<file path="config.mk">
export PLATFORM = asap7
export DESIGN_NAME = alu_uart_ctrl
export DESIGN_NICKNAME = d
export VERILOG_FILES = /design/src/rtl/alu_uart_ctrl.sv
export SDC_FILE = /design/constraint.sdc
export NUM_CORES = 1
export LEC_CHECK = 0
export ABC_AREA = 1
export BUFFER_PORTS_ARGS = -buffer_cell BUFx3_ASAP7_75t_R
export CAP_MARGIN = 20
export CORE_MARGIN = 2.5
export CORE_UTILIZATION = 35
export CORNER = TC
export DETAILED_ROUTE_END_ITERATION = 6
export MAX_ROUTING_LAYER = M5
export SLEW_MARGIN = 20
export SYNTH_ARGS = -nofsm -noshare
export SYNTH_HDL_FRONTEND = slang
export SYNTH_SLANG_ARGS = --single-unit
</file>
<file path="constraint.sdc">
# times in ps, capacitances in fF
create_clock -name clk -period 330 [get_ports clk]
set_clock_uncertainty 10 [all_clocks]
set_input_delay 33 -clock clk [delete_from_list [all_inputs] [get_ports clk]]
set_output_delay 33 -clock clk [all_outputs]
set_load 1 [all_outputs]
</file>
<file path="src/rtl/alu_uart_ctrl.sv">
// alu_uart_ctrl: collects operand A, operand B and opcode bytes from the UART
// receiver, drives the ALU, and returns the one-byte result to the UART
// transmitter.
// Optional build macro ALU_CTRL_TIMEOUT_EN: adds an inter-byte timeout that
// discards a partial frame after TIMEOUT idle cycles in S_B or S_OP.
module alu_uart_ctrl #(
    parameter int unsigned NB_DATA = 8,
    parameter int unsigned NB_REG  = 8,
    parameter int unsigned NB_OP   = 6,
    parameter int unsigned TIMEOUT = 100000
) (
    input  logic               clk,
    input  logic               i_rst,
    input  logic [NB_DATA-1:0] i_rx_data,
    input  logic               i_rx_valid,
    output logic [NB_REG-1:0]  o_alu_a,
    output logic [NB_REG-1:0]  o_alu_b,
    output logic [NB_OP-1:0]   o_alu_op,
    input  logic [NB_REG-1:0]  i_alu_result,
    output logic [NB_DATA-1:0] o_tx_data,
    output logic               o_tx_start,
    input  logic               i_tx_busy,
    output logic               o_busy,
    output logic               o_overrun
);

    typedef enum logic [2:0] {
        S_A    = 3'd0,
        S_B    = 3'd1,
        S_OP   = 3'd2,
        S_EXEC = 3'd3,
        S_SEND = 3'd4,
        S_TXW  = 3'd5,
        S_TXD  = 3'd6
    } state_t;

    state_t               state;
    state_t               state_next;
    logic [NB_REG-1:0]    alu_a_next;
    logic [NB_REG-1:0]    alu_b_next;
    logic [NB_OP-1:0]     alu_op_next;
    logic [NB_DATA-1:0]   tx_data_next;
    logic                 tx_start_next;
    logic                 busy_next;
    logic                 overrun_next;

`ifdef ALU_CTRL_TIMEOUT_EN
    localparam int unsigned CNT_W = $clog2(TIMEOUT + 1);
    logic [CNT_W-1:0]     to_cnt;
    logic [CNT_W-1:0]     to_cnt_next;
`endif

    // State and registered outputs
    always_ff @(posedge clk or negedge i_rst) begin
        if (!i_rst) begin
            state      <= S_A;
            o_alu_a    <= '0;
            o_alu_b    <= '0;
            o_alu_op   <= '0;
            o_tx_data  <= '0;
            o_tx_start <= 1'b0;
            o_busy     <= 1'b0;
            o_overrun  <= 1'b0;
`ifdef ALU_CTRL_TIMEOUT_EN
            to_cnt     <= '0;
`endif
        end else begin
            state      <= state_next;
            o_alu_a    <= alu_a_next;
            o_alu_b    <= alu_b_next;
            o_alu_op   <= alu_op_next;
            o_tx_data  <= tx_data_next;
            o_tx_start <= tx_start_next;
            o_busy     <= busy_next;
            o_overrun  <= overrun_next;
`ifdef ALU_CTRL_TIMEOUT_EN
            to_cnt     <= to_cnt_next;
`endif
        end
    end

    // Next-state and next-output decode
    always_comb begin
        state_next    = state;
        alu_a_next    = o_alu_a;
        alu_b_next    = o_alu_b;
        alu_op_next   = o_alu_op;
        tx_data_next  = o_tx_data;
        tx_start_next = 1'b0;
        overrun_next  = o_overrun;
`ifdef ALU_CTRL_TIMEOUT_EN
        to_cnt_next   = '0;
`endif
        case (state)
            S_A: begin
                if (i_rx_valid) begin
                    alu_a_next = NB_REG'(i_rx_data);
                    state_next = S_B;
                end
            end
            S_B: begin
                if (i_rx_valid) begin
                    alu_b_next = NB_REG'(i_rx_data);
                    state_next = S_OP;
                end
`ifdef ALU_CTRL_TIMEOUT_EN
                else if (to_cnt == CNT_W'(TIMEOUT)) begin
                    state_next = S_A;
                end else begin
                    to_cnt_next = to_cnt + CNT_W'(1);
                end
`endif
            end
            S_OP: begin
                if (i_rx_valid) begin
                    alu_op_next = i_rx_data[NB_OP-1:0];
                    state_next  = S_EXEC;
                end
`ifdef ALU_CTRL_TIMEOUT_EN
                else if (to_cnt == CNT_W'(TIMEOUT)) begin
                    state_next = S_A;
                end else begin
                    to_cnt_next = to_cnt + CNT_W'(1);
                end
`endif
            end
            S_EXEC: begin
                if (i_rx_valid) overrun_next = 1'b1;
                tx_data_next = NB_DATA'(i_alu_result);
                state_next   = S_SEND;
            end
            S_SEND: begin
                if (i_rx_valid) overrun_next = 1'b1;
                if (!i_tx_busy) begin
                    tx_start_next = 1'b1;
                    state_next    = S_TXW;
                end
            end
            S_TXW: begin
                if (i_rx_valid) overrun_next = 1'b1;
                if (i_tx_busy) state_next = S_TXD;
            end
            S_TXD: begin
                if (i_rx_valid) overrun_next = 1'b1;
                if (!i_tx_busy) state_next = S_A;
            end
            default: begin
                state_next = S_A;
            end
        endcase
        // o_busy is registered from the next state so it always equals (state != S_A)
        busy_next = (state_next != S_A);
    end

endmodule

</file>
* After elaboration in Yosys (flattened, before gate mapping)
Cells that the tools add are included.
** Storage, ports and cells
- Bits in registers :: 36
- Output and inout port bits :: 33
** Cells by class
- Reductions and logical operators :: 7
- Muxes and demuxes :: 9
- Eq/ne operators :: 6
** Operator list (count)
- one-hot mux 3 bit (7 select lines) :: 1
- two-way mux 3 bit :: 6
- equality test 3 bit, second input constant :: 3
- AND reduction 2 bit :: 4
- equality test 3 x 2 -> 1 bit, second input constant :: 2
- OR reduction 4 bit :: 1
- equality test 3 x 1 -> 1 bit, second input constant :: 1
- logical NOT 3 bit :: 1
- nonzero test 3 bit :: 1
- two-way mux 1 bit :: 2

* Depth between registers and ports, before layout
Gate-level depths: netlist of run 1.
- Word-level depth :: 3
- Mapped depth :: 7
- Mapped depth without buffers :: 6

* Worst setup path before layout of run 1
No wires, ideal clock.
- Path kind :: register to register
- Start :: register state[1]
- End :: register o_busy
- Stages on the path, launching flop included :: 7
- Arrival :: 212.6 ps
- Data required time :: 292.2 ps
- Period minus slack after synthesis :: 250.5 ps
- Setup slack :: 79.5 ps
- Cells stage by stage :: DFFASRHQNx1 -> INVx4 -> AND3x4 -> BUFx12f -> BUFx12f -> OAI21x1 -> NAND3x2
** On the way
- Cells in the longest elaborated chain, start to end :: 3
- Elaborated cells on any way between the ends :: 15
** RTL lines
- start, declared :: RTL line 37 : state_t state;
- start signal, assigned :: RTL line 68 : state <= state_next;
- equality test 3 bit (tied with other cells) :: RTL line 94 : case (state)
- one-hot mux 3 bit (7 select lines) (*) :: RTL line 94
- nonzero test 3 bit (*) :: RTL line 152 : busy_next = (state_next != S_A);
- net busy_next :: RTL line 44 : logic busy_next;
- end signal, assigned :: RTL line 74 : o_busy <= busy_next;
- end, declared :: RTL line 23 : output logic o_busy,
Mark *: on every way through the listed nets, which the timed path passes. The rest lies on a longest branch.
A chain may end at the register's enable or synchronous reset.

* Worst setup path after layout of run 1
- Start :: register state[0]
- End :: register o_alu_a[3]
** On the way
- Cells in the longest elaborated chain, start to end :: 2
** RTL lines
- logical NOT 3 bit :: RTL line 94
- AND reduction 2 bit (no source line)
- end signal, assigned :: RTL line 69 : o_alu_a <= alu_a_next;
- end, declared :: RTL line 16 : output logic [NB_REG-1:0] o_alu_a,
No other way between the ends.

==> impl_metrics.json, run 1 <==
{
  "final_nets": 311,
  "diodes": 0,
  "tns_ps": 0,
  "r2r-start": "state[0]$_DFF_PN0_",
  "drt-initial-drc-count": 54,
  "slew_headroom": 0.608,
  "slowest_stage": "DFFASRHQNx1",
  "numCtsBuffers": 5,
  "ir_drop_mv": 3.36,
  "async_flop_share": 1.00,
  "synth.most_common_cell": "INVx1",
  "ant_nets": 0,
  "status": "completed",
  "ioPinCount": 53,
  "slew_violations": 0,
  "totalWireLength_um": 548,
  "clkTransAtPathRegs_ps": 32,
  "cpPeakStageDelay_ps": 106,
  "remaining_drc_errors": 0,
  "grt_max_degree": 28,
  "leakagePower_nw": 23.2,
  "synth_ff_type": "DFFASRHQNx1",
  "nFillCells": 421,
  "drv_cap": 0,
  "critPathLaunch": "state[0]$_DFF_PN0_",
  "grt_usage": 0.0475,
  "die_w_um": 13.7,
  "period_needed_ps": 270,
  "hold_path_class": "input port to flop",
  "row_count": 31,
  "hold_violations": 0,
  "final_cells": 353,
  "synth.cell_area_um2": 26.5,
  "cts-root-buf": "BUFx2",
  "fmax_mhz": 3700,
  "r2r-end": "o_alu_a[3]$_DFFE_PN0P_",
  "synth_top_cell_by_area": "DFFASRHQNx1",
  "insertion_delay_ps": 51,
  "layout-drive-gt1-share": 0.333,
  "critPathTopFamily": "flip-flops",
  "portBuffers": 52,
  "worstPathMaxFanout": 12,
  "ys_seq_area_frac": 0.515,
  "power_density_nw_per_um2": 17500,
  "h-tree-depth": 2,
  "clkSinkCount": 36,
  "cp.arrival_ps": 308,
  "place.gp.congestion": 0.532,
  "start_kind": "flop",
  "r2r_slack_ps": 60,
  "layout_worst_path_cycle_share": 0.820,
  "rsz0062_at_grt": "false",
  "hpwl_um": 419,
  "synth.avg_cell_area_um2": 0.149,
  "reg2reg_depth": 5,
  "cp_cell_sequence": "INVx8, OR3x1, BUFx3, NAND2x1, OAI21x1",
  "start_util": 0.366,
  "synth_top_area_frac": 0.515,
  "die_area_um2": 188,
  "syn_inst": 178,
  "routedWlPerCell_um": 1.55,
  "worstMarginPinSlew_ps": 125,
  "placed_cells": 319,
  "netlist_top_cells_area": "DFFASRHQNx1 (52%), INVx1 (7.1%), OAI21x1 (7.0%)",
  "die_h_um": 13.7,
  "worstPathRequired_ps": 367,
  "cts.repair.resized": 0,
  "ys_warn_count": 1,
  "num_vias": 1746,
  "cts_tree": "built",
  "clk_path_buf_depth": 2,
  "synth-seq-cells": 36,
  "worstSetupPathType": "flop to flop",
  "cp.buffers_inverters": 2,
  "grt_pass1_vias": 1683,
  "yosys-top-cells-count": "INVx1 (43), DFFASRHQNx1 (36), NOR2x1 (21)",
  "viasPerCell": 4.95,
  "critPathCaptureType": "flop",
  "final-setup-viol-count": 0,
  "min_from": "i_alu_result[4]",
  "ys_types": 23,
  "area_delta_synth_final_pct": 33.6,
  "overflow": 0,
  "grt_first_pass_wirelength_um": 885,
  "endpoint": "o_alu_a[3]$_DFFE_PN0P_",
  "core_region_area_um2": 72.3,
  "drt_pass1_iterations": 3,
  "cp.depth": 5
}
## worst min-delay path: cells and delay by family
kind,cells,cell delay [ps]
buf+inv,2,31
compound gates,1,19
## flip-flops by register name (all words and copies together), names as in the netlist
signal / cells
o_tx_data: 8
state: 3
o_busy: 1
o_tx_start: 1
o_alu_a: 8
o_alu_op: 6
o_alu_b: 8
o_overrun: 1
## worst min path at each step
stage	end	slack [ps]	cells past startpoint
2_1_floorplan	o_alu_a[0]$_DFFE_PN0P_	2	0
3_3_place_gp	o_alu_op[2]$_DFFE_PN0P_	43	1
3_5_place_dp	o_alu_op[2]$_DFFE_PN0P_	43	1
4_1_cts	o_tx_data[2]$_DFFE_PN0P_	0.3	3
5_1_grt	o_tx_data[4]$_DFFE_PN0P_	-0.4	3
6_report	o_tx_data[4]$_DFFE_PN0P_	2	3
## through the flow
stage	utilization	hold slack (ps)	power [mW]	setup slack, ps	area, um2
finish	0.490	2.17	0.621	59.5	35.4
global route	0.490	-0.428	0.651	49.8	35.4
CTS	0.484	0.333	0.628	58.9	35.0
detailed placement	0.452	42.6	0.550	60.1	32.7
global placement	0.452	42.6	0.547	64.2	32.7
floorplan	-	1.84	0.474	79.5	28.0
## placed cells by master (no fill, tap or decap), drive strengths merged
master,n
AOI21,2
BUF,87
NOR3,1
OAI21,16
NAND2,19
NOR2,22
AND3,3
NAND3,3
AO21,16
AND2,1
OR3,3
INV,46
TIEHI,36
DFFASRHQN,36
## cell families (layout without fill, tap and decap cells)
group	Yosys count	in the layout	share of synthesized area
buf+inv	55	133	0.148
simple gates	52	52	0.203
flops	36	36	0.515
compound gates	34	34	0.132
other cells	1	36	0.00165
## what timing repair did
item / 4_1_cts / 5_1_grt
hold buffers: 22 / 5
setup buffers: 0 / 0
endpoints found under the hold margin: 61 / 5
## cell type report
type                       count  area (um2)  share of cell area
clock buffer                   7       0.714              0.0202
inverter                      46        2.17              0.0614
multi-input combinational     86        8.88               0.251
sequential                    36        13.6               0.386
tap                           62        1.81              0.0511
tie                           36        1.57              0.0445
timing repair buffer          80        6.60               0.187
## power breakdown
group | total (mW) | switching [mW] | internal (mW)
registers | 0.240 | 0.0378 | 0.203
clock network | 0.0761 | 0.0404 | 0.0357
logic | 0.304 | 0.157 | 0.147
## per-layer routing
| layer | share of wire | global-route usage | wire length, um |
|---|---|---|---|
| M4 | 0.099 | 0.0235 | 54 |
| M2 | 0.39 | 0.0743 | 214 |
| M6 | 0 | - | 0 |
| M5 | 0.038 | 0.0113 | 21 |
| M7 | 0 | - | 0 |
| M3 | 0.47 | 0.0698 | 258 |
Power figures use the tool's default switching activity.
==> run 2, diff against run 1 <==
Clock period 330 ps to 265 ps, I/O delays scaled along.
==> impl_metrics.json, run 2 (synthesized netlist as in run 1, its figures left out) <==
{
  "status": "completed",
  "ir_drop_mv": 4.10,
  "hold_violations": 0,
  "viasPerCell": 4.85,
  "clk_path_buf_depth": 2,
  "final_common_cell": "BUFx3",
  "worstSetupPathType": "flop to flop",
  "routedWlPerCell_um": 1.49,
  "h-tree-depth": 2,
  "final_cell_mix": "BUFx3 (58), INVx1 (43), BUFx2 (39), DFFASRHQNx1 (36), TIEHIx1 (36)",
  "power_density_nw_per_um2": 21500,
  "leakagePower_nw": 24.5,
  "core_region_area_um2": 72.3,
  "cp.arrival_ps": 285,
  "num_vias": 1770,
  "start_kind": "flop",
  "grt_pass1_vias": 1757,
  "diodes": 0,
  "portBuffers": 52,
  "critPathCaptureType": "flop",
  "insertion_delay_ps": 51,
  "slew_headroom": 0.486,
  "tns_ps": 0,
  "start_util": 0.366,
  "totalWireLength_um": 545,
  "p_clk_frac": 0.115,
  "top_regs": "o_alu_a: 8 flops, o_alu_b: 8 flops, o_tx_data: 8 flops",
  "final-setup-viol-count": 0,
  "cts-root-buf": "BUFx2",
  "period_needed_ps": 247,
  "drt-initial-drc-count": 92,
  "die_h_um": 13.7,
  "grt_first_pass_wirelength_um": 886,
  "p_seq_frac": 0.373,
  "die_w_um": 13.7,
  "cts_setup_buffers": 0,
  "m2_length_um": 213,
  "place.gp.congestion": 0.520,
  "final_nets": 323,
  "grt_max_degree": 37,
  "topRoutingLayerUsed": "M5",
  "hpwl_um": 428,
  "rsz0062_at_grt": "false",
  "clkSinkCount": 36,
  "layout_worst_path_cycle_share": 0.934,
  "nFillCells": 421,
  "wl_m3_um": 254,
  "multi_input_area_um2": 8.88,
  "area_delta_synth_final_pct": 37.2,
  "drv_cap": 0,
  "worstPathRequired_ps": 302,
  "m4_length_um": 57,
  "power.switching_mw": 0.296,
  "intPower_mw": 0.487,
  "cts_tree": "built",
  "pwr-share-comb": 0.512,
  "layout-drive-gt1-share": 0.360,
  "clkTransAtPathRegs_ps": 33,
  "worstPathMaxFanout": 12,
  "regArea_um2": 13.6,
  "slew_violations": 0,
  "ant_nets": 0,
  "row_count": 31,
  "worstMarginPinSlew_ps": 165,
  "ioPinCount": 53,
  "numCtsBuffers": 5,
  "hold_path_class": "input port to flop",
  "die_area_um2": 188,
  "drt_pass1_iterations": 2,
  "remaining_drc_errors": 0,
  "grt_usage": 0.0472,
  "power_mw": 0.783,
  "swShare": 0.379,
  "fmax_mhz": 4040,
  "overflow": 0
}
-- run 2: cell count changes in the layout (fill, tap and decap cells not counted), sizes merged --
cell  change
BUF      +12
-- run 2: timing repair --
action | CTS | global route
gates resized for setup | 0 | 0
endpoints found under the hold margin | 62 | 2
hold buffers | 31 | 2
-- run 2: cell type report --
cell class,instances,share of cell area
timing repair buffer,92,0.210
multi-input combinational,86,0.244
tap,62,0.0497
inverter,46,0.0598
tie,36,0.0433
sequential,36,0.375
clock buffer,7,0.0176
-- run 2: power groups by stage --
stage / clock network, mW / logic [mW] / registers, mW
2_1_floorplan: 0 / 0.301 / 0.289
3_3_place_gp: 0 / 0.399 / 0.297
3_5_place_dp: 0 / 0.401 / 0.298
4_1_cts: 0.0907 / 0.410 / 0.293
5_1_grt: 0.0962 / 0.430 / 0.296
6_report: 0.0897 / 0.401 / 0.292
-- run 2: worst paths after layout --
path | startpoint | endpoint | slack (ps) | depth (start not counted)
worst max-delay path | state[2]$_DFF_PN0_ | o_alu_b[1]$_DFFE_PN0P_ | 18 | 6
worst min-delay path | i_rx_data[5] | o_alu_a[5]$_DFFE_PN0P_ | 3 | 4
worst max register to register | state[2]$_DFF_PN0_ | o_alu_b[1]$_DFFE_PN0P_ | 18 | 6
worst min register to register | o_overrun$_DFFE_PN0P_ | o_overrun$_DFFE_PN0P_ | 45 | 1
max in group asynchronous | i_rst | o_busy$_DFF_PN0_ | 190 | 3
min in group asynchronous | i_rst | o_alu_op[3]$_DFFE_PN0P_ | 15 | 3
-- run 2: through the flow --
stage,instance area (um2),setup slack (ps),cells,utilization,hold slack (ps)
after floorplan,28.0,14.5,213,-,-4.66
after global routing,36.3,9.86,365,0.503,0.00149
final,36.3,17.5,365,0.503,3.01
after detailed placement,33.3,21.8,325,0.460,36.7
after global placement,33.3,25.6,325,0.460,36.7
after CTS,36.2,17.2,363,0.501,0.722
-- run 2: critical path, stage by stage (launching register included) --
cell and delay, ps:
DFFASRHQNx1 89, BUFx3 33, AND2x4 22, NAND2x2 15, BUFx3 34, NOR2x1 15
AO21x1 23
-- run 2: layer usage --
layer  vias up  GRT usage
M1         733          -
M2         937     0.0731
M3          73     0.0699
M4          27     0.0227
M5           0     0.0115
M6           0          -
M7           -          -
==> run 3, diff against run 2 <==
Settings changed: CTS_BUF_LIST set to BUFx16f_ASAP7_75t_R, PLACE_DENSITY set to 0.61.
==> impl_metrics.json, run 3 (synthesized netlist as in run 1, its figures left out) <==
{
  "power.switching_mw": 0.311,
  "dp_slack_ps": 24.4,
  "final_nets": 302,
  "slew_headroom": 0.648,
  "regArea_um2": 13.6,
  "period_needed_ps": 241,
  "multi_input_area_um2": 8.88,
  "die_area_um2": 188,
  "cpMostUsedCell": "BUFx3",
  "grt_max_degree": 37,
  "hold_path_class": "input port to async pin",
  "routedWlPerCell_um": 1.53,
  "worstPathRequired_ps": 288,
  "top_regs": "o_alu_a: 8 flops, o_alu_b: 8 flops, o_tx_data: 8 flops",
  "viasPerCell": 4.88,
  "area_delta_synth_final_pct": 36.0,
  "h-tree-depth": 2,
  "final_common_cell": "BUFx3",
  "layout-drive-gt1-share": 0.314,
  "row_count": 31,
  "grt-busiest-layer": "M2",
  "totalWireLength_um": 529,
  "cp.arrival_ps": 264,
  "p_clk_frac": 0.225,
  "status": "completed",
  "worstPathMaxFanout": 14,
  "drv_cap": 0,
  "final-setup-viol-count": 0,
  "p_seq_frac": 0.332,
  "cts_setup_buffers": 0,
  "worstMarginPinSlew_ps": 113,
  "grt_pass1_vias": 1646,
  "pwr-share-comb": 0.443,
  "portBuffers": 52,
  "remaining_drc_errors": 0,
  "power_density_nw_per_um2": 24800,
  "fin_util": 0.498,
  "start_util": 0.366,
  "worst_slack_ps": 23.6,
  "grt_first_pass_wirelength_um": 849,
  "cpPeakStageDelay_ps": 82,
  "final_cell_mix": "BUFx3 (57), INVx1 (43), DFFASRHQNx1 (36), TIEHIx1 (36), NOR2x1 (21)",
  "fmax_mhz": 4140,
  "grt_usage": 0.0461,
  "cts_tree": "built",
  "ioPinCount": 53,
  "m2_usage": 0.0743,
  "clkTransAtPathRegs_ps": 10,
  "slew_violations": 0,
  "diodes": 0,
  "hold_violations": 0,
  "ant_nets": 0,
  "r2r_slack_ps": 24,
  "clkSinkCount": 36,
  "start_kind": "flop",
  "hpwl_um": 425,
  "rsz0062_at_grt": "false",
  "die_w_um": 13.7,
  "leakagePower_nw": 25.3,
  "core_region_area_um2": 72.3,
  "critPathCaptureType": "flop",
  "clk_path_buf_depth": 2,
  "die_h_um": 13.7,
  "numCtsBuffers": 5,
  "gr-usage-m3": 0.0638,
  "overflow": 0,
  "ir_drop_mv": 5.26,
  "insertion_delay_ps": 40,
  "place.gp.congestion": 0.533,
  "worstSetupPathType": "flop to flop",
  "cts-root-buf": "BUFx16f",
  "slowest_stage": "DFFASRHQNx1",
  "swShare": 0.348,
  "intPower_mw": 0.582,
  "drt_pass1_iterations": 3,
  "nFillCells": 399,
  "num_vias": 1685,
  "grt_util_m4": 0.0229,
  "layout_worst_path_cycle_share": 0.911,
  "cp_cell_sequence": "BUFx3, AND2x4, NAND2x2, BUFx3, NOR2x1, AO21x1",
  "tns_ps": 0,
  "drt-initial-drc-count": 36
}
run 3: cell count changes in the layout (fill, tap and decap cells not counted):
cell,before,now
INVx2,1,3
BUFx6f,1,2
INVx3,0,1
BUFx2,39,12
BUFx16f,0,5
BUFx10,1,0
BUFx3,58,57
run 3: through the flow:
step	hold WS, ps	cell area [um2]	power, mW	std cells
after detailed placement	36.2	33.4	0.700	325
after global placement	36.1	33.4	0.696	325
final	5.40	36.0	0.892	345
after global routing	6.16	36.0	0.934	345
after CTS	5.47	36.0	0.905	345
after floorplan	-4.66	28.0	0.590	213
run 3: worst paths after layout:
path,cells after the start,endpoint,start
worst max register to register,6,o_alu_b[5]$_DFFE_PN0P_,state[2]$_DFF_PN0_
max in group asynchronous,2,o_tx_start$_DFF_PN0_,i_rst
worst min register to register,1,o_overrun$_DFFE_PN0P_,o_overrun$_DFFE_PN0P_
worst max-delay path,6,o_alu_b[5]$_DFFE_PN0P_,state[2]$_DFF_PN0_
worst min-delay path,2,o_alu_op[4]$_DFFE_PN0P_,i_rst
min in group clk,3,o_alu_a[3]$_DFFE_PN0P_,i_rx_data[3]
run 3: what timing repair did:
action,4_1_cts,5_1_grt
setup endpoints to repair,0,0
resized for setup,0,0
hold buffers,12,0
hold endpoints to repair,47,0
run 3: power by group through the flow:
stage / clock, mW / combinational, mW / sequential, mW
after floorplan: 0 / 0.301 / 0.289
final: 0.201 / 0.395 / 0.296
after global routing: 0.210 / 0.423 / 0.301
after CTS: 0.204 / 0.405 / 0.297
after global placement: 0 / 0.398 / 0.298
after detailed placement: 0 / 0.401 / 0.299
run 3: per-layer routing:
layer / wire [um] / vias up
M7: 0 / -
M6: 0 / 0
M5: 23 / 0
M4: 54 / 26
M3: 236 / 82
M2: 214 / 885
M1: - / 692
run 3: cell type report:
| cell class | instances | share of cell area |
|---|---|---|
| Sequential cell | 36 | 0.379 |
| Clock buffer | 5 | 0.0445 |
| Tap cell | 62 | 0.0502 |
| Multi-Input combinational cell | 86 | 0.246 |
| Clock inverter | 3 | 0.00526 |
| Timing Repair Buffer | 71 | 0.171 |
| Inverter | 46 | 0.0603 |
| Tie cell | 36 | 0.0437 |
run 3: critical path: cells and delay by family (launching register included):
kind,cells,cell delay [ps]
AND/OR/NAND/NOR,3,50
flip-flops,1,82
buffers and inverters,2,67
AO/OA/AOI/OAI,1,23
